==> config.mk <==
export PLATFORM = asap7
export DESIGN_NAME = fb_draw_sequencer_flat
export DESIGN_NICKNAME = d
export VERILOG_FILES = /design/src/rtl/fb_draw_pkg.sv /design/src/rtl/fb_draw_sequencer_if.sv /design/src/rtl/fb_rect_walker.sv /design/src/rtl/fb_draw_sequencer.sv /design/src/flat_wrapper.sv
export SDC_FILE = /design/constraint.sdc
export NUM_CORES = 1
export LEC_CHECK = 0
export BUFFER_PORTS_ARGS = -buffer_cell BUFx2_ASAP7_75t_R
export CAP_MARGIN = 40
export CORE_ASPECT_RATIO = 1.75
export CORE_UTILIZATION = 60
export CORNER = WC
export DETAILED_ROUTE_END_ITERATION = 10
export PLACE_DENSITY = 0.8
export SYNTH_ARGS = -nofsm -noshare
export SYNTH_HDL_FRONTEND = slang
export SYNTH_SLANG_ARGS = --single-unit
==> constraint.sdc <==
# times in ps, capacitances in fF
create_clock -name iCLK -period 1650 [get_ports iCLK]
set_clock_uncertainty 5 [all_clocks]
set_input_delay 82.5 -clock iCLK [delete_from_list [all_inputs] [get_ports iCLK]]
set_output_delay 82.5 -clock iCLK [all_outputs]
set_load 3 [all_outputs]
==> src/rtl/fb_draw_pkg.sv <==
// Shared command/state encodings and page addressing for the frame-buffer draw engine.
package fb_draw_pkg;

    typedef enum logic [1:0] {
        OP_FILL  = 2'd0,
        OP_CLEAR = 2'd1,
        OP_SWAP  = 2'd2,
        OP_NOP   = 2'd3
    } op_e;

    typedef enum logic [1:0] {
        S_IDLE,
        S_SETUP,
        S_FILL,
        S_WAIT_SYNC
    } state_e;

    // Callers narrow the result to their address width.
    function automatic int unsigned page_base(input int unsigned sel,
                                              input int unsigned base,
                                              input int unsigned stride);
        return base + sel * stride;
    endfunction

endpackage

==> src/rtl/fb_draw_sequencer_if.sv <==
// Command and pixel-write handshake bundle; master issues commands and sinks writes.
interface fb_draw_sequencer_if #(
    parameter int PIX_W   = 16,
    parameter int COORD_W = 10,
    parameter int ADDR_W  = 23
);
    logic               cmd_valid;
    logic               cmd_ready;
    logic [1:0]         cmd_op;
    logic [COORD_W-1:0] cmd_x0;
    logic [COORD_W-1:0] cmd_y0;
    logic [COORD_W-1:0] cmd_w;
    logic [COORD_W-1:0] cmd_h;
    logic [PIX_W-1:0]   cmd_color;
    logic               wr_valid;
    logic               wr_ready;
    logic [ADDR_W-1:0]  wr_addr;
    logic [PIX_W-1:0]   wr_data;

    modport master (
        output cmd_valid, cmd_op, cmd_x0, cmd_y0, cmd_w, cmd_h, cmd_color, wr_ready,
        input  cmd_ready, wr_valid, wr_addr, wr_data
    );

    modport slave (
        input  cmd_valid, cmd_op, cmd_x0, cmd_y0, cmd_w, cmd_h, cmd_color, wr_ready,
        output cmd_ready, wr_valid, wr_addr, wr_data
    );
endinterface

==> src/rtl/fb_rect_walker.sv <==
// Row-major walk over a pre-clipped rectangle, one registered write beat per pixel.
module fb_rect_walker #(
    parameter int FB_W   = 256,
    parameter int ADDR_W = 23,
    parameter int PIX_W  = 16,
    parameter int CW     = 11
) (
    input  logic              clk,
    input  logic              rst_n,
    input  logic              start,
    input  logic [CW-1:0]     x0,
    input  logic [CW-1:0]     y0,
    input  logic [CW-1:0]     x_end,
    input  logic [CW-1:0]     y_end,
    input  logic [ADDR_W-1:0] row_base,
    input  logic [PIX_W-1:0]  color,
    input  logic              ready,
    output logic              valid,
    output logic [ADDR_W-1:0] addr,
    output logic [PIX_W-1:0]  data,
    output logic              last
);
    logic [CW-1:0]     x, y, x_first, x_stop, y_stop;
    logic [ADDR_W-1:0] base;
    logic              fire, row_end;

    assign fire    = valid && ready;
    assign row_end = (x == x_stop - CW'(1));
    assign last    = fire && row_end && (y == y_stop - CW'(1));

    always_ff @(posedge clk) begin
        if (!rst_n) begin
            valid <= 1'b0;
            addr  <= '0;
            data  <= '0;
        end else if (start) begin
            valid <= 1'b1;
            addr  <= row_base + ADDR_W'(x0);
            data  <= color;
        end else if (fire) begin
            if (last)
                valid <= 1'b0;
            else if (row_end)
                addr <= base + ADDR_W'(FB_W) + ADDR_W'(x_first);
            else
                addr <= addr + ADDR_W'(1);
        end
    end

    // Counters need no reset: they are always loaded by start before use.
    always_ff @(posedge clk) begin
        if (start) begin
            x       <= x0;
            y       <= y0;
            x_first <= x0;
            x_stop  <= x_end;
            y_stop  <= y_end;
            base    <= row_base;
        end else if (fire && !last) begin
            if (row_end) begin
                x    <= x_first;
                y    <= y + CW'(1);
                base <= base + ADDR_W'(FB_W);
            end else begin
                x <= x + CW'(1);
            end
        end
    end
endmodule

==> src/rtl/fb_draw_sequencer.sv <==
// Frame-buffer draw engine: command FSM, rectangle clipping and vsync-aligned page flipping.
module fb_draw_sequencer
    import fb_draw_pkg::*;
#(
    parameter int          FB_W       = 256,
    parameter int          FB_H       = 256,
    parameter int          PIX_W      = 16,
    parameter int          COORD_W    = 10,
    parameter int          ADDR_W     = 23,
    parameter int unsigned BASE_ADDR  = 0,
    parameter int unsigned BUF_STRIDE = 65536,
    parameter int          NUM_BUF    = 2
) (
    input  logic                     iCLK,
    input  logic                     iRST_N,
    fb_draw_sequencer_if.slave       bus,
    input  logic                     iFRAME_START,
    output logic [$clog2(NUM_BUF):0] oFRONT_SEL,
    output logic [ADDR_W-1:0]        oFRONT_BASE,
    output logic                     oBUSY
);
    localparam int SEL_W = $clog2(NUM_BUF) + 1;
    localparam int CW    = COORD_W + 1;
    localparam int SW    = COORD_W + 2;

    state_e            state;
    logic              cmd_ready_q, busy_q;
    logic [SEL_W-1:0]  front_sel, back_sel;
    logic [ADDR_W-1:0] front_base;
    logic [CW-1:0]     x0_q, y0_q, w_q, h_q;
    logic [PIX_W-1:0]  color_q;
    op_e               op;
    logic              accept;

    logic [SW-1:0]     x_sum, y_sum;
    logic [CW-1:0]     x_end, y_end;
    logic              empty, start, last;
    logic [ADDR_W-1:0] back_base, row_base;

    function automatic logic [SEL_W-1:0] sel_inc(input logic [SEL_W-1:0] s);
        return (s == SEL_W'(NUM_BUF - 1)) ? '0 : s + SEL_W'(1);
    endfunction

    assign op     = op_e'(bus.cmd_op);
    assign accept = bus.cmd_valid && cmd_ready_q;

    // Clipping: sums are one bit wider than the operands so they never wrap.
    assign x_sum     = SW'(x0_q) + SW'(w_q);
    assign y_sum     = SW'(y0_q) + SW'(h_q);
    assign x_end     = (x_sum > SW'(FB_W)) ? CW'(FB_W) : CW'(x_sum);
    assign y_end     = (y_sum > SW'(FB_H)) ? CW'(FB_H) : CW'(y_sum);
    assign empty     = (w_q == '0) || (h_q == '0) ||
                       (x0_q >= CW'(FB_W)) || (y0_q >= CW'(FB_H));
    assign back_base = ADDR_W'(page_base(32'(back_sel), BASE_ADDR, BUF_STRIDE));
    assign row_base  = back_base + ADDR_W'(y0_q) * ADDR_W'(FB_W);
    assign start     = (state == S_SETUP) && !empty;

    always_ff @(posedge iCLK) begin
        if (accept) begin
            if (op == OP_CLEAR) begin
                x0_q <= '0;
                y0_q <= '0;
                w_q  <= CW'(FB_W);
                h_q  <= CW'(FB_H);
            end else begin
                x0_q <= CW'(bus.cmd_x0);
                y0_q <= CW'(bus.cmd_y0);
                w_q  <= CW'(bus.cmd_w);
                h_q  <= CW'(bus.cmd_h);
            end
            color_q <= bus.cmd_color;
        end
    end

    always_ff @(posedge iCLK) begin
        if (!iRST_N) begin
            state       <= S_IDLE;
            cmd_ready_q <= 1'b1;
            busy_q      <= 1'b0;
            front_sel   <= '0;
            back_sel    <= (NUM_BUF > 1) ? SEL_W'(1) : SEL_W'(0);
            front_base  <= ADDR_W'(BASE_ADDR);
        end else begin
            case (state)
                S_IDLE: begin
                    if (accept) begin
                        unique case (op)
                            OP_FILL, OP_CLEAR: begin
                                state       <= S_SETUP;
                                cmd_ready_q <= 1'b0;
                                busy_q      <= 1'b1;
                            end
                            OP_SWAP: begin
                                state       <= S_WAIT_SYNC;
                                cmd_ready_q <= 1'b0;
                                busy_q      <= 1'b1;
                            end
                            OP_NOP: ;
                        endcase
                    end
                end
                S_SETUP: begin
                    if (empty) begin
                        state       <= S_IDLE;
                        cmd_ready_q <= 1'b1;
                        busy_q      <= 1'b0;
                    end else begin
                        state <= S_FILL;
                    end
                end
                S_FILL: begin
                    if (last) begin
                        state       <= S_IDLE;
                        cmd_ready_q <= 1'b1;
                        busy_q      <= 1'b0;
                    end
                end
                S_WAIT_SYNC: begin
                    // New back page is always the one after the new front, so it never aliases it.
                    if (iFRAME_START) begin
                        front_sel   <= sel_inc(front_sel);
                        back_sel    <= sel_inc(sel_inc(front_sel));
                        front_base  <= ADDR_W'(page_base(32'(sel_inc(front_sel)), BASE_ADDR, BUF_STRIDE));
                        state       <= S_IDLE;
                        cmd_ready_q <= 1'b1;
                        busy_q      <= 1'b0;
                    end
                end
                default: begin
                    state       <= S_IDLE;
                    cmd_ready_q <= 1'b1;
                    busy_q      <= 1'b0;
                end
            endcase
        end
    end

    fb_rect_walker #(
        .FB_W   (FB_W),
        .ADDR_W (ADDR_W),
        .PIX_W  (PIX_W),
        .CW     (CW)
    ) u_walker (
        .clk      (iCLK),
        .rst_n    (iRST_N),
        .start    (start),
        .x0       (x0_q),
        .y0       (y0_q),
        .x_end    (x_end),
        .y_end    (y_end),
        .row_base (row_base),
        .color    (color_q),
        .ready    (bus.wr_ready),
        .valid    (bus.wr_valid),
        .addr     (bus.wr_addr),
        .data     (bus.wr_data),
        .last     (last)
    );

    assign bus.cmd_ready = cmd_ready_q;
    assign oBUSY         = busy_q;
    assign oFRONT_SEL    = front_sel;
    assign oFRONT_BASE   = front_base;
endmodule
==> src/flat_wrapper.sv <==
// flat-port wrapper written by rule: the top's interface ports become plain ports
module fb_draw_sequencer_flat import fb_draw_pkg::*;
#(
    parameter int          FB_W       = 256,
    parameter int          FB_H       = 256,
    parameter int          PIX_W      = 16,
    parameter int          COORD_W    = 10,
    parameter int          ADDR_W     = 23,
    parameter int unsigned BASE_ADDR  = 0,
    parameter int unsigned BUF_STRIDE = 65536,
    parameter int          NUM_BUF    = 2
)
  (iCLK, iRST_N, iFRAME_START, oFRONT_SEL, oFRONT_BASE, oBUSY, bus_cmd_valid, bus_cmd_op, bus_cmd_x0, bus_cmd_y0, bus_cmd_w, bus_cmd_h, bus_cmd_color, bus_wr_ready, bus_cmd_ready, bus_wr_valid, bus_wr_addr, bus_wr_data);
  fb_draw_sequencer_if #(.PIX_W(PIX_W), .COORD_W(COORD_W), .ADDR_W(ADDR_W)) bus_i ();
  input  logic iCLK;
  input  logic iRST_N;
  input  logic iFRAME_START;
  output logic [$clog2(NUM_BUF):0] oFRONT_SEL;
  output logic [ADDR_W-1:0] oFRONT_BASE;
  output logic oBUSY;
  input wire logic [$bits(bus_i.cmd_valid)-1:0] bus_cmd_valid;
  input wire logic [$bits(bus_i.cmd_op)-1:0] bus_cmd_op;
  input wire logic [$bits(bus_i.cmd_x0)-1:0] bus_cmd_x0;
  input wire logic [$bits(bus_i.cmd_y0)-1:0] bus_cmd_y0;
  input wire logic [$bits(bus_i.cmd_w)-1:0] bus_cmd_w;
  input wire logic [$bits(bus_i.cmd_h)-1:0] bus_cmd_h;
  input wire logic [$bits(bus_i.cmd_color)-1:0] bus_cmd_color;
  input wire logic [$bits(bus_i.wr_ready)-1:0] bus_wr_ready;
  output wire logic [$bits(bus_i.cmd_ready)-1:0] bus_cmd_ready;
  output wire logic [$bits(bus_i.wr_valid)-1:0] bus_wr_valid;
  output wire logic [$bits(bus_i.wr_addr)-1:0] bus_wr_addr;
  output wire logic [$bits(bus_i.wr_data)-1:0] bus_wr_data;
  assign bus_i.cmd_valid = bus_cmd_valid;
  assign bus_i.cmd_op = bus_cmd_op;
  assign bus_i.cmd_x0 = bus_cmd_x0;
  assign bus_i.cmd_y0 = bus_cmd_y0;
  assign bus_i.cmd_w = bus_cmd_w;
  assign bus_i.cmd_h = bus_cmd_h;
  assign bus_i.cmd_color = bus_cmd_color;
  assign bus_i.wr_ready = bus_wr_ready;
  assign bus_cmd_ready = bus_i.cmd_ready;
  assign bus_wr_valid = bus_i.wr_valid;
  assign bus_wr_addr = bus_i.wr_addr;
  assign bus_wr_data = bus_i.wr_data;
  fb_draw_sequencer #(.FB_W(FB_W), .FB_H(FB_H), .PIX_W(PIX_W), .COORD_W(COORD_W), .ADDR_W(ADDR_W), .BASE_ADDR(BASE_ADDR), .BUF_STRIDE(BUF_STRIDE), .NUM_BUF(NUM_BUF)) u_core (.iCLK(iCLK), .iRST_N(iRST_N), .bus(bus_i), .iFRAME_START(iFRAME_START), .oFRONT_SEL(oFRONT_SEL), .oFRONT_BASE(oFRONT_BASE), .oBUSY(oBUSY));
endmodule
## Yosys cells after proc, flatten, opt, wreduce, memory -nomap -nowiden

Index checks and enable logic that the tools add are counted.

| word-level totals | value |
|---|---|
| register bits after elaboration | 186 |
| input port bits | 63 |
| output and inout bits | 67 |
| logic and storage cells | 118 |

| cells by class | value |
|---|---|
| add/subtract/negate cells | 13 |
| order comparisons | 4 |
| equality and inequality tests | 16 |
| muxes and demuxes | 35 |
| reduce and logical (&&, ||, !) cells | 27 |

Operator list:

| operator | count |
|---|---|
| $mux W23 | 7 |
| $mux W11 | 6 |
| $add A23 B11 Y23 | 2 |
| $add A11 B11 Y12 | 2 |
| $gt A12 B9 Y1 const B | 2 |
| $add A23 B1 Y23 const B | 1 |
| $add A23 B9 Y23 const B | 1 |
| $add A11 B1 Y11 const B | 2 |
| $eq A11 B11 Y1 | 2 |
| $ge A11 B9 Y1 const B | 2 |
| $logic_not A11 Y1 | 2 |
| $sub A11 B1 Y11 const B | 2 |
| $add A18 B19 Y20 | 1 |
| $mux W1 | 12 |
| $mux W2 | 6 |
| $eq A2 B1 Y1 const B | 4 |
| $pmux W1 S4 | 2 |
| $pmux W2 S4 | 1 |
| $reduce_and A2 Y1 | 4 |
| $reduce_bool A2 Y1 | 4 |
| $eq A2 B2 Y1 const B | 3 |
| $logic_and A1 B1 Y1 | 6 |
| $ne A2 B1 Y1 const B | 3 |
| $ne A2 B2 Y1 const B | 3 |
| 10 further kinds | 15 |

## Longest topological paths before layout

Gate-level depths: netlist of run 1.

| depth | value |
|---|---|
| word-level depth | 8 |
| mapped depth | 13 |
| gate-level depth less buffers | 12 |

## Cells and area by module

A second synthesis of run 1 with hierarchy kept.

| unflattened totals | value |
|---|---|
| cells, all modules | 1,470 |
| area total of the unflattened synthesis | 180.982 µm² |

By module, submodules not included:

| module | times used | cells an instance | area an instance (µm²) | sequential area each (µm²) |
|---|---|---|---|---|
| fb_rect_walker | 1 | 1,055 | 127.998 | 34.409 |
| fb_draw_sequencer | 1 | 415 | 52.984 | 18.371 |

## Worst setup path before layout of run 1

No wires, ideal clock.

| path | value |
|---|---|
| kind | reg2reg |
| start point | register u_core.u_walker.addr[0] |
| end point | register u_core.u_walker.addr[22] |
| library setup time | 8.2 ps |
| arrival time | 632.1 ps |
| data required time | 1,636.8 ps |
| setup slack | 1,004.7 ps |
| cell stages (with the launch flop) | 10 |
| buffers on the path | 1 |
| clock period less this slack | 645.3 ps |
| path through | DFFHQNx1 -> OR4x1 -> OR5x1 -> OR5x1 -> OR5x1 -> OR3x1 -> AND3x1 -> AO21x1 -> AO32x1 -> BUFx3 |

| between the ends | value |
|---|---|
| cells in the longest elaborated chain, start to end | 5 |

RTL lines:

| element | line | source |
|---|---|---|
| start, declared | fb_rect_walker.sv:19 | `output logic [ADDR_W-1:0] addr,` |
| start signal, assigned | fb_rect_walker.sv:38 | `addr <= row_base + ADDR_W'(x0);` |
| start signal, assigned | fb_rect_walker.sv:44 | `addr <= base + ADDR_W'(FB_W) + ADDR_W'(x_first);` |
| start signal, assigned | fb_rect_walker.sv:46 | `addr <= addr + ADDR_W'(1);` |
| $add A23 B1 Y23 | fb_rect_walker.sv:46 |  |
| $mux W23 | fb_rect_walker.sv:43 | `else if (row_end)` |
| $mux W23 | fb_rect_walker.sv:41 | `if (last)` |
| $mux W23 | fb_rect_walker.sv:40 | `end else if (fire) begin` |
| $mux W23 | fb_rect_walker.sv:36 | `end else if (start) begin` |

Every way passes these cells. The select of a mux whose other input is x is not followed.
A chain may end at the register's enable or synchronous reset.

## Worst setup path in the final report of run 1

| path | value |
|---|---|
| start point | register u_core.u_walker.x_stop[2] |
| end point | register u_core.u_walker.addr[0] |

| between the ends | value |
|---|---|
| cells in the longest elaborated chain, start to end | 6 |
| elaborated cells on any way between the ends | 10 |
| classes of those cells | add/sub: 1; eq/ne: 2; mux: 4; reduce/logical: 3 |

RTL lines:

| element | line | source |
|---|---|---|
| start, declared | fb_rect_walker.sv:23 | `logic [CW-1:0] x, y, x_first, x_stop, y_stop;` |
| start signal, assigned | fb_rect_walker.sv:56 | `x_stop <= x_end;` |
| $sub A11 B1 Y11 (*) | fb_rect_walker.sv:28 | `assign row_end = (x == x_stop - CW'(1));` |
| $eq A11 B11 Y1 (*) | fb_rect_walker.sv:28 |  |
| $mux W23 or $logic_and A1 B1 Y1 (tied branches) | fb_rect_walker.sv:43, fb_rect_walker.sv:29 |  |
| $mux W23 or $logic_and A1 B1 Y1 (tied branches) | fb_rect_walker.sv:41, fb_rect_walker.sv:29 |  |
| $mux W23 or $ne A2 B1 Y1 (tied branches) | n/a |  |
| $mux W23 or $reduce_and A2 Y1 (tied branches) | n/a |  |

Mark *: on every way between the ends. The rest lies on a longest branch, timed or not. The select of a mux whose other input is x is not followed.

==> reports/metrics.yaml, run 1 <==
run_status:
  status: "finished, final reports clean"
logic_synthesis:
  yosys_warnings: 1
  seq_area_frac_synth_pct: 33.36
  synthCells: 1204
  synth_seq_cells: 172
  async_reset_ff_share_pct: 0
  netlist_area_um2: 150.3
  postSynthAreaPerCell_um2: 0.1249
  yosysMostFrequentCell: "DFFHQNx1"
  yosysTopAreaCellShare_pct: 33.36
  synth.area.top_cells: "DFFHQNx1, BUFx2, AO22x1, XNOR2x2, AO21x1"
  yosys.area.top_type: "DFFHQNx1"
  synth_ff_type: "DFFHQNx1"
  synth_common_cells: "DFFHQNx1, INVx1, BUFx2"
  synth_cell_types: 37
pwr:
  p_leak_nw: 2141
  power_density_nw_per_um2: 2218
  ir_worst_vdd_mv: 0.8713
placement:
  dp_cells: 1378
  dpl.hpwl_um: 2400
  place.gp.congestion: 0.5748
  numPortBuffers: 108
clocking:
  clock_latency_ps: 131
  cts_max_level: 4
  cts-root-buf: "BUFx4"
  cts_buffers: 17
  cts_tree: "done"
  cts_resized: 0
  cts_buffer_depth: 2
  ctsHoldBuffers: 65
  cts_setup_buffers: 0
  path_clk_slew_ps: 27
  cts_sinks: 172
floorplanning:
  die_w_um: 13.97
  start_util_pct: 60.59
  dieArea_um2: 320.3
  ios: 130
  core-area_um2: 248.1
  num_rows: 77
  fp.dieH_um: 22.94
setup_path:
  cp.required_ps: 1764
  crit_family: "simple AND/OR/NAND/NOR gates"
  arrival_ps: 869
  critPathMaxFanout: 27
  cp_slowest_stage_delay_ps: 110
  worstPathCellList: "AND4x1 > AND4x1 > XNOR2x2 > AND4x1 > AND3x1 > BUFx2 > AO32x1 > BUFx2 > NOR2x1 > OA211x2"
  reg2reg_slack_ps: 895
  critPathBufInv: 2
  critPathLaunchType: "flop"
  path_common_cell: "AND4x1"
  cp_slowest_cell: "DFFHQNx1"
  worstSetupPathType: "reg2reg"
  end_kind: "flop"
detailed_routing:
  routed_wl_um: 3354
  routed-wl-m4_um: 267
  wl_per_cell_um: 2.211
  viasPerCell: 7.352
  num_vias: 11150
  wl_m2_um: 1050
  drtAntennaViolNets: 0
  drt-pass1-iter-count: 4
  drtIter0Drc: 251
  route.detailed.drc: 0
  wl_m3_um: 1936
sta:
  setup_viol: 0
  worst_pin_slew_ps: 258.9
  tns_ps: 0
  clock.fmax_mhz: 1325
  timing.final.crit_share_pct: 45.76
  max_slew_margin_pct: 19.08
  drv_slew: 0
  min_period_ps: 755.0
  hold_violations: 0
  rsz0062_at_grt: "no"
layout:
  layout.nets: 1419
  multi_input_area_um2: 84.70
  stdcell_count: 1517
  syn_to_final_growth_pct: 13.34
  ff_latch_area_um2: 50.16
  antennaDiodeCount: 0
  n_fill_cell: 1250
  layout-drive-gt1-share_pct: 38.08
grt:
  grt_pass1_wl_um: 5076
  track_usage_pct: 12.34
  grt_max_degree: 66
  overflow: 0
  grt_pass1_vias: 10360
job:
  maxCapViolations: 0
hold_path:
  hp-class: "in2reg"
-- cell families after synthesis --
family	synth area share [%]
AOI/OAI and AO/OA	26.14
and+or+nand+nor	19.89
buffers and inverters	10.27
DFF	33.36
xor gates and xnor gates	8.535
adders and majority gates	1.775
other	0.02910
-- cell type report --
type | count | area share (%)
Inverter | 151 | 3.876
Sequential cell | 172 | 29.44
Clock inverter | 7 | 0.6332
Multi-Input combinational cell | 759 | 49.71
Timing Repair Buffer | 228 | 9.892
Tap cell | 154 | 2.636
Tie cell | 21 | 0.5391
Clock buffer | 25 | 3.277
-- cell usage in the layout (no fill, tap or decap), types with 7 or more instances in the layout --
cell      instances
NOR2x1           43
DFFHQNx1        172
TIELOx1          21
BUFx2           226
OAI22x1           9
AND3x1           37
OR5x1            12
OR2x2            21
AND2x2           44
NAND2x1          69
OA211x2          44
XNOR2x2          49
BUFx10           17
AND4x1           17
MAJx2            11
AO221x1           8
AO22x1           63
AO32x1           17
AOI22x1           7
OAI21x1          26
OA21x2           48
OR3x1            49
AOI21x1          17
OR4x1            19
XOR2x2           31
INVx1           151
AO21x1           81
-- report_power, final --
group	internal, mW	total (mW)	switching [mW]	leakage [nW]
logic	0.0720	0.131	0.0574	1530
clock network	0.0581	0.0968	0.0385	128
registers	0.127	0.150	0.0232	480
total	0.257	0.378	0.119	2140
-- stage by stage --
| stage | cell area (µm²) | hold WS (ps) | setup WS [ps] | total power, mW | utilization, % |
|---|---|---|---|---|---|
| after CTS | 167.3 | 0.02033 | 908.2 | 0.3750 | 67.44 |
| final | 170.4 | 5.531 | 895.0 | 0.3779 | 68.67 |
| after global routing | 170.4 | -2.013 | 877.5 | 0.3868 | 68.67 |
| after detailed placement | 155.9 | 82.24 | 910.6 | 0.2787 | 62.84 |
| after global placement | 155.6 | 81.43 | 904.3 | 0.2770 | 62.73 |
| after floorplan | 151.2 | 79.23 | 1005 | 0.2651 | - |
-- metal layers --
| layer | part of all wire [%] | up-vias | GRT usage [%] |
|---|---|---|---|
| M6 | 0 | 0 | 0 |
| M4 | 8.0 | 93 | 3.219 |
| M3 | 58 | 612 | 29.96 |
| M7 | 0 | - | 0 |
| M5 | 3.0 | 0 | 3.475 |
| M1 | - | 4378 | - |
| M2 | 31 | 6070 | 22.28 |
-- worst register-to-register path, stage delays in order, from the launching register on --
cell	delay, ps
DFFHQNx1	110
AND4x1	90
AND4x1	59
XNOR2x2	38
AND4x1	55
AND3x1	43
BUFx2	76
AO32x1	67
BUFx2	92
NOR2x1	53
OA211x2	58
-- state kept, by name (all words and copies together), names as in the netlist --
| name | count |
|---|---|
| u_core.back_sel | 1 |
| u_core.bus.cmd_ready | 1 |
| u_core.color_q | 16 |
| u_core.h_q | 10 |
| u_core.oBUSY | 1 |
| u_core.oFRONT_SEL | 2 |
| u_core.state | 2 |
| u_core.u_walker.addr | 23 |
| u_core.u_walker.base | 15 |
| u_core.u_walker.data | 16 |
| u_core.u_walker.valid | 1 |
| u_core.u_walker.x | 11 |
| u_core.u_walker.x_first | 10 |
| u_core.u_walker.x_stop | 11 |
| u_core.u_walker.y | 11 |
| u_core.u_walker.y_stop | 11 |
| u_core.w_q | 10 |
| u_core.x0_q | 10 |
| u_core.y0_q | 10 |
-- final timing paths --
check,from,end,cells past startpoint
max,u_core.u_walker.x_stop[2]$_SDFFCE_PN0P_,u_core.u_walker.addr[0]$_SDFFE_PN0P_,10
min,bus_cmd_w[8],u_core.w_q[8]$_SDFFCE_PP1P_,4
max reg2reg,u_core.u_walker.x_stop[2]$_SDFFCE_PN0P_,u_core.u_walker.addr[0]$_SDFFE_PN0P_,10
min reg2reg,u_core.u_walker.x_stop[7]$_SDFFCE_PN0P_,u_core.u_walker.x_stop[7]$_SDFFCE_PN0P_,1
Note: power is estimated with default switching activity, not from simulation.
==> run 2: changes to the inputs <==
--- a/config.mk
+++ b/config.mk
@@ -5,13 +5,14 @@
 export SDC_FILE = /design/constraint.sdc
 export NUM_CORES = 1
 export LEC_CHECK = 0
+export ABC_AREA = 1
 export BUFFER_PORTS_ARGS = -buffer_cell BUFx2_ASAP7_75t_R
 export CAP_MARGIN = 40
 export CORE_ASPECT_RATIO = 1.75
 export CORE_UTILIZATION = 60
 export CORNER = WC
 export DETAILED_ROUTE_END_ITERATION = 10
-export PLACE_DENSITY = 0.8
+export PLACE_DENSITY = 0.79
 export SYNTH_ARGS = -nofsm -noshare
 export SYNTH_HDL_FRONTEND = slang
 export SYNTH_SLANG_ARGS = --single-unit
==> constraint.sdc (replaced) <==
# times in ps, capacitances in fF
create_clock -name iCLK -period 720 [get_ports iCLK]
set_clock_uncertainty 5 [all_clocks]
set_input_delay 36 -clock iCLK [delete_from_list [all_inputs] [get_ports iCLK]]
set_output_delay 36 -clock iCLK [all_outputs]
set_load 3 [all_outputs]
==> run 2 against run 1 <==
Die area increased by 9.6%. Highest routed layer unchanged. Largest cell class unchanged. Total power grew to 3.6 times the previous value. Critical endpoint is now u_core.u_walker.y[5]$_DFFE_PP_. Flip-flop and latch count did not move.
==> reports/metrics.yaml, run 2 <==
grt:
  grt_max_degree: 49
  track_usage_pct: 12.03
  grt_pass1_wl_um: 5495
  grt_pass1_vias: 11670
  overflow: 0
setup_path:
  worstSetupPathType: "reg2reg"
  crit_path_start: "u_core.u_walker.x_stop[2]$_SDFFCE_PN0P_"
  rr_startpoint: "u_core.u_walker.x_stop[2]$_SDFFCE_PN0P_"
  arrival_ps: 777
  reg2reg_to: "u_core.u_walker.y[5]$_DFFE_PP_"
  crit_path_end: "u_core.u_walker.y[5]$_DFFE_PP_"
  cp.required_ps: 803
  critPathLaunchType: "flop"
  critPathMaxFanout: 24
  end_kind: "flop"
  reg2reg_slack_ps: 25
  rr_worst_depth: 15
detailed_routing:
  drt-pass1-iter-count: 4
  routed_wl_um: 3409
  drtIter0Drc: 205
  num_vias: 11970
  drtAntennaViolNets: 0
  wl_per_cell_um: 1.872
  viasPerCell: 6.576
  route.detailed.drc: 0
floorplanning:
  ios: 130
  start_util_pct: 60.83
  fp.dieH_um: 24.05
  die_w_um: 14.60
  num_rows: 81
  core-area_um2: 274.0
  dieArea_um2: 351.1
pwr:
  ir_worst_vdd_mv: 2.957
  power_density_nw_per_um2: 6880
  p_leak_nw: 2439
sta:
  max_slew_margin_pct: 20.49
  worst_pin_slew_ps: 254.4
  setup_viol: 0
  clock.fmax_mhz: 1440
  min_period_ps: 694.5
  rsz0062_at_grt: "no"
  setup_ws_ps: 25.46
  timing.final.crit_share_pct: 96.46
  drv_slew: 0
  hold_violations: 0
  tns_ps: 0
logic_synthesis:
  seq_area_frac_synth_pct: 30.09
  synth_seq_cells: 172
  synth_common_cells: "INVx1, DFFHQNx1, NAND2x1"
  yosys_warnings: 1
  synth_cell_types: 38
  synthCells: 1410
  async_reset_ff_share_pct: 0
  netlist_area_um2: 166.7
  synth.area.top_cells: "DFFHQNx1, NAND2x1, NOR2x1, XOR2x2, AO21x1"
  yosysTopAreaCellShare_pct: 30.09
  synth_ff_type: "DFFHQNx1"
  yosys.area.top_type: "DFFHQNx1"
  postSynthAreaPerCell_um2: 0.1182
  yosysMostFrequentCell: "INVx1"
placement:
  numPortBuffers: 108
  place.gp.congestion: 0.5800
  placed_area_um2: 176.6
  dpl.hpwl_um: 2514
  post-place-ws_ps: 11.36
clocking:
  cts_sinks: 172
  cts_buffers: 17
  cts_setup_buffers: 0
  path_clk_slew_ps: 21
  cts_buffer_depth: 2
  cts_max_level: 4
  cts_tree: "done"
  clock_latency_ps: 120
  cts-root-buf: "BUFx8"
layout:
  final_common_cell: "BUFx2"
  design_area_um2: 195.2
  top_register: "u_core.u_walker.addr"
  antennaDiodeCount: 0
  layout.nets: 1715
  largest_registers: "u_core.u_walker.addr: 23 flops, u_core.color_q: 16 flops, u_core.u_walker.data: 16 flops"
  ff_latch_area_um2: 50.16
  n_fill_cell: 1290
  layout-drive-gt1-share_pct: 31.16
  syn_to_final_growth_pct: 17.14
  multi_input_area_um2: 101.2
  layout_common_cells: "BUFx2, INVx1, DFFHQNx1"
  largest_register_ffs: 23
run_status:
  status: "finished, final reports clean"
hold_path:
  hp-class: "in2reg"
  worstHoldStart: "iFRAME_START"
job:
  maxCapViolations: 0
-- run 2: layout make-up --
type	count	share of cell area, %
inverter	201	4.585
tap	162	2.420
multi-input combinational	955	51.86
timing repair buffer	278	10.63
sequential	172	25.69
tie	21	0.4705
clock inverter	9	0.8065
clock buffer	23	3.540
-- run 2: critical path, stage by stage, from the launching register on --
cell and delay (ps):
DFFHQNx1 112, NAND2x2 52, NOR2x1 40, NAND2x2 37, NAND2x1 34, AOI21x1 30, INVx1 21, NAND2x1 32
NOR3x1 26, NAND2x1 33, OAI21x1 28, NAND2x2 46, NAND2x2 39, BUFx6f 55, BUFx2 47, AOI21x1 18
-- run 2: how the worst min path moves through the flow --
stage                                            endpoint  cells after the start  slack [ps]
final                     u_core.back_sel[0]$_SDFFE_PN1P_                      4           7
after floorplan              u_core.color_q[13]$_DFFE_PP_                      1          44
after CTS                    u_core.color_q[14]$_DFFE_PP_                      4         0.3
after global placement        u_core.color_q[7]$_DFFE_PP_                      2          69
after global routing         u_core.color_q[13]$_DFFE_PP_                      4           3
after detailed placement      u_core.color_q[9]$_DFFE_PP_                      2          70
-- run 2: layer usage --
metal	track usage, %	vias up	part of all wire, %	wire length (µm)
M2	22.91	6402	32	1101
M4	3.556	69	8.5	289
M7	0	-	0	0
M3	28.56	583	57	1953
M6	0	0	0	0
M5	2.626	0	1.9	65
M1	-	4920	-	-
-- run 2: cell families (layout without fill, tap and decap cells) --
family          after synthesis  count (layout)  share of synthesized area [%]
compound gates              367             367                          23.23
other cells                   1              21                        0.02624
fa+ha+maj                     6               6                         0.7348
buf+inv                     282             511                          9.211
flops                       172             172                          30.09
simple gates                488             488                          27.66
xor+xnor                     94              94                          9.045
-- run 2: where the power goes --
group / internal (mW) / switching [mW] / leakage, nW / total (mW)
Clock: 0.169 / 0.102 / 168 / 0.271
Sequential: 0.328 / 0.0606 / 495 / 0.389
Combinational: 0.306 / 0.376 / 1780 / 0.684
Total: 0.802 / 0.538 / 2440 / 1.34
-- run 2: metrics by stage --
| stage | hold WS (ps) | instances | power [mW] | util [%] |
|---|---|---|---|---|
| final | 6.913 | 1821 | 1.343 | 71.26 |
| after detailed placement | 69.81 | 1652 | 1.060 | 64.45 |
| after CTS | 0.3270 | 1817 | 1.340 | 71.08 |
| after floorplan | 43.73 | 1430 | 0.9932 | - |
| after global placement | 69.33 | 1652 | 1.052 | 64.45 |
| after global routing | 2.576 | 1821 | 1.390 | 71.26 |
-- run 2: what timing repair did --
| item | 4_1_cts | 5_1_grt |
|---|---|---|
| resized for setup | 0 | 5 |
| hold buffers | 133 | 4 |
| hold endpoints to repair | 70 | 4 |
| setup endpoints to repair | 0 | 26 |
==> run 3: changes to the inputs <==
--- a/config.mk
+++ b/config.mk
@@ -6,13 +6,13 @@
 export NUM_CORES = 1
 export LEC_CHECK = 0
 export ABC_AREA = 1
-export BUFFER_PORTS_ARGS = -buffer_cell BUFx2_ASAP7_75t_R
 export CAP_MARGIN = 40
 export CORE_ASPECT_RATIO = 1.75
 export CORE_UTILIZATION = 60
 export CORNER = WC
 export DETAILED_ROUTE_END_ITERATION = 10
-export PLACE_DENSITY = 0.79
+export DONT_BUFFER_PORTS = 1
+export PLACE_DENSITY = 0.75
 export SYNTH_ARGS = -nofsm -noshare
 export SYNTH_HDL_FRONTEND = slang
 export SYNTH_SLANG_ARGS = --single-unit
==> run 3 against run 2 <==
Total power decreased by 0.68%. Critical path depth unchanged. Worst setup slack improved by 6.2 ps. Routed wire length decreased by 0.62%. Non-clock buffer count decreased by 63. Final cell count decreased by 3.5%. Sequential power about the same. First-iteration DRC count decreased by 1.5%. Combinational power increased by 1%. Die area unchanged. Maximum frequency increased by 0.90%. Critical endpoint is now u_core.u_walker.x[8]$_DFFE_PP_.
==> reports/metrics.yaml, run 3 (same netlist as run 2, synthesis figures left out) <==
sta:
  timing.hold.ws_ps: 8.036
  setup_ws_ps: 31.62
  worst_pin_slew_ps: 264.3
  timing.final.crit_share_pct: 95.61
  rsz0062_at_grt: "no"
  hold_violations: 0
  max_slew_margin_pct: 17.42
  clock.fmax_mhz: 1453
  setup_viol: 0
  tns_ps: 0
  min_period_ps: 688.4
  drv_slew: 0
placement:
  place.gp.congestion: 0.5845
  dp_cells: 1538
  dpl.hpwl_um: 2478
  post-place-ws_ps: 18.70
  numPortBuffers: 0
layout:
  layout.nets: 1652
  antennaDiodeCount: 0
  top_register: "u_core.u_walker.addr"
  final_common_cell: "BUFx2"
  syn_to_final_growth_pct: 14.04
  stdcell_count: 1758
  layout_common_cells: "BUFx2, INVx1, DFFHQNx1"
  layout-drive-gt1-share_pct: 28.38
  largest_registers: "u_core.u_walker.addr: 23 flops, u_core.color_q: 16 flops, u_core.u_walker.data: 16 flops"
  largest_register_ffs: 23
run_status:
  status: "finished, final reports clean"
grt:
  grt_pass1_vias: 11630
  grt_max_degree: 49
  grt_pass1_wl_um: 5472
  overflow: 0
  track_usage_pct: 12.07
floorplanning:
  fp.dieH_um: 24.05
  ios: 130
  die_w_um: 14.60
  core-area_um2: 274.0
  num_rows: 81
  start_util_pct: 60.83
  dieArea_um2: 351.1
hold_path:
  hp-class: "in2reg"
detailed_routing:
  route.detailed.drc: 0
  wl_m2_um: 1088
  viasPerCell: 6.713
  drtAntennaViolNets: 0
  routed-wl-m4_um: 286
  wl_m3_um: 1919
  drt-pass1-iter-count: 4
  drtIter0Drc: 202
  routed_wl_um: 3388
  wl_per_cell_um: 1.927
  num_vias: 11800
setup_path:
  arrival_ps: 768
  path_common_cell: "NAND2x1"
  critPathBufInv: 4
  cp_slowest_stage_delay_ps: 110
  crit_family: "simple AND/OR/NAND/NOR gates"
  critPathLaunchType: "flop"
  critPathMaxFanout: 11
  cp_slowest_cell: "DFFHQNx1"
  worstPathCellList: "NAND2x2 > NOR2x1 > NAND2x2 > NAND2x1 > AOI21x1 > INVx1 > NAND2x1 > NOR3x1 > NAND2x1 > OAI21x1 > BUFx2 > NOR2x1 > BUFx3 > INVx2 > OAI22x1"
  cp.required_ps: 799
  end_kind: "flop"
  worstSetupPathType: "reg2reg"
clocking:
  path_clk_slew_ps: 23
  cts_buffer_depth: 2
  cts-root-buf: "BUFx8"
  cts_max_level: 4
  cts_tree: "done"
  clock_latency_ps: 117
  cts_buffers: 17
  cts_sinks: 172
pwr:
  power_density_nw_per_um2: 7019
  p_leak_nw: 2346
  power.total_mw: 1.334
  ir_worst_vdd_mv: 3.035
job:
  maxCapViolations: 0
## run 3: cell types whose count changed in the layout (fill, tap and decap cells not counted)
| cell | previous run | this run |
|---|---|---|
| CKINVDCx6p67 | 0 | 2 |
| CKINVDCx8 | 1 | 2 |
| BUFx5 | 0 | 1 |
| BUFx8 | 2 | 1 |
| BUFx24 | 2 | 0 |
| INVx6 | 2 | 4 |
| CKINVDCx5p33 | 2 | 0 |
| INVx5 | 3 | 4 |
| BUFx10 | 3 | 2 |
| BUFx3 | 2 | 4 |
| BUFx2 | 270 | 205 |
| BUFx4f | 1 | 0 |
| NAND2x1 | 158 | 159 |
| NAND2x2 | 9 | 8 |
## run 3: timing repair
action,CTS,global route
hold endpoints to repair,71,0
hold buffers,187,0
endpoints found under the setup margin,0,38
setup buffers,0,1
gates resized for setup,0,5
## run 3: metal layers
metal | track usage (%) | share of wire, % | vias up
M3 | 28.62 | 57 | 589
M5 | 3.596 | 2.7 | 0
M7 | 0 | 0 | -
M4 | 3.567 | 8.4 | 93
M6 | 0 | 0 | 0
M2 | 22.11 | 32 | 6326
M1 | - | - | 4793
## run 3: where the power goes
part / internal (mW) / leakage [nW] / switching (mW)
logic: 0.314 / 1700 / 0.377
registers: 0.328 / 495 / 0.0617
clock network: 0.144 / 152 / 0.107
## run 3: final timing paths
| kind | start | endpoint | slack, ps | cells past startpoint |
|---|---|---|---|---|
| setup / recovery | u_core.u_walker.x_stop[2]$_SDFFCE_PN0P_ | u_core.u_walker.x[8]$_DFFE_PP_ | 32 | 15 |
| hold / removal | bus_cmd_w[8] | u_core.w_q[8]$_SDFFCE_PP1P_ | 8 | 4 |
| setup reg to reg | u_core.u_walker.x_stop[2]$_SDFFCE_PN0P_ | u_core.u_walker.x[8]$_DFFE_PP_ | 32 | 15 |
| hold reg to reg | u_core.back_sel[0]$_SDFFE_PN1P_ | u_core.back_sel[0]$_SDFFE_PN1P_ | 73 | 1 |
## run 3: final cells by class
type,instances,area (µm²)
clock buffers,19,5.715
inverters,201,8.952
tie cells,21,0.9185
multi-input cells,955,101.2
clock inverters,13,2.289
well taps,162,4.724
flip-flops and latches,172,50.16
fillers,1311,83.91
repair buffers,215,16.14
## run 3: worst reg2reg max path: stages (launching register included)
cell      delay [ps]
DFFHQNx1         110
NAND2x2           48
NOR2x1            41
NAND2x2           37
NAND2x1           35
AOI21x1           30
INVx1             21
NAND2x1           33
NOR3x1            28
NAND2x1           42
OAI21x1           32
BUFx2             47
NOR2x1            23
BUFx3             54
INVx2             43
OAI22x1           29
## run 3: stage by stage
step | instance area (µm²) | utilization [%]
after global routing | 190.1 | 69.38
after CTS | 189.9 | 69.30
after global placement | 168.2 | 61.40
after floorplan | 167.6 | -
final | 190.1 | 69.38
after detailed placement | 168.2 | 61.40
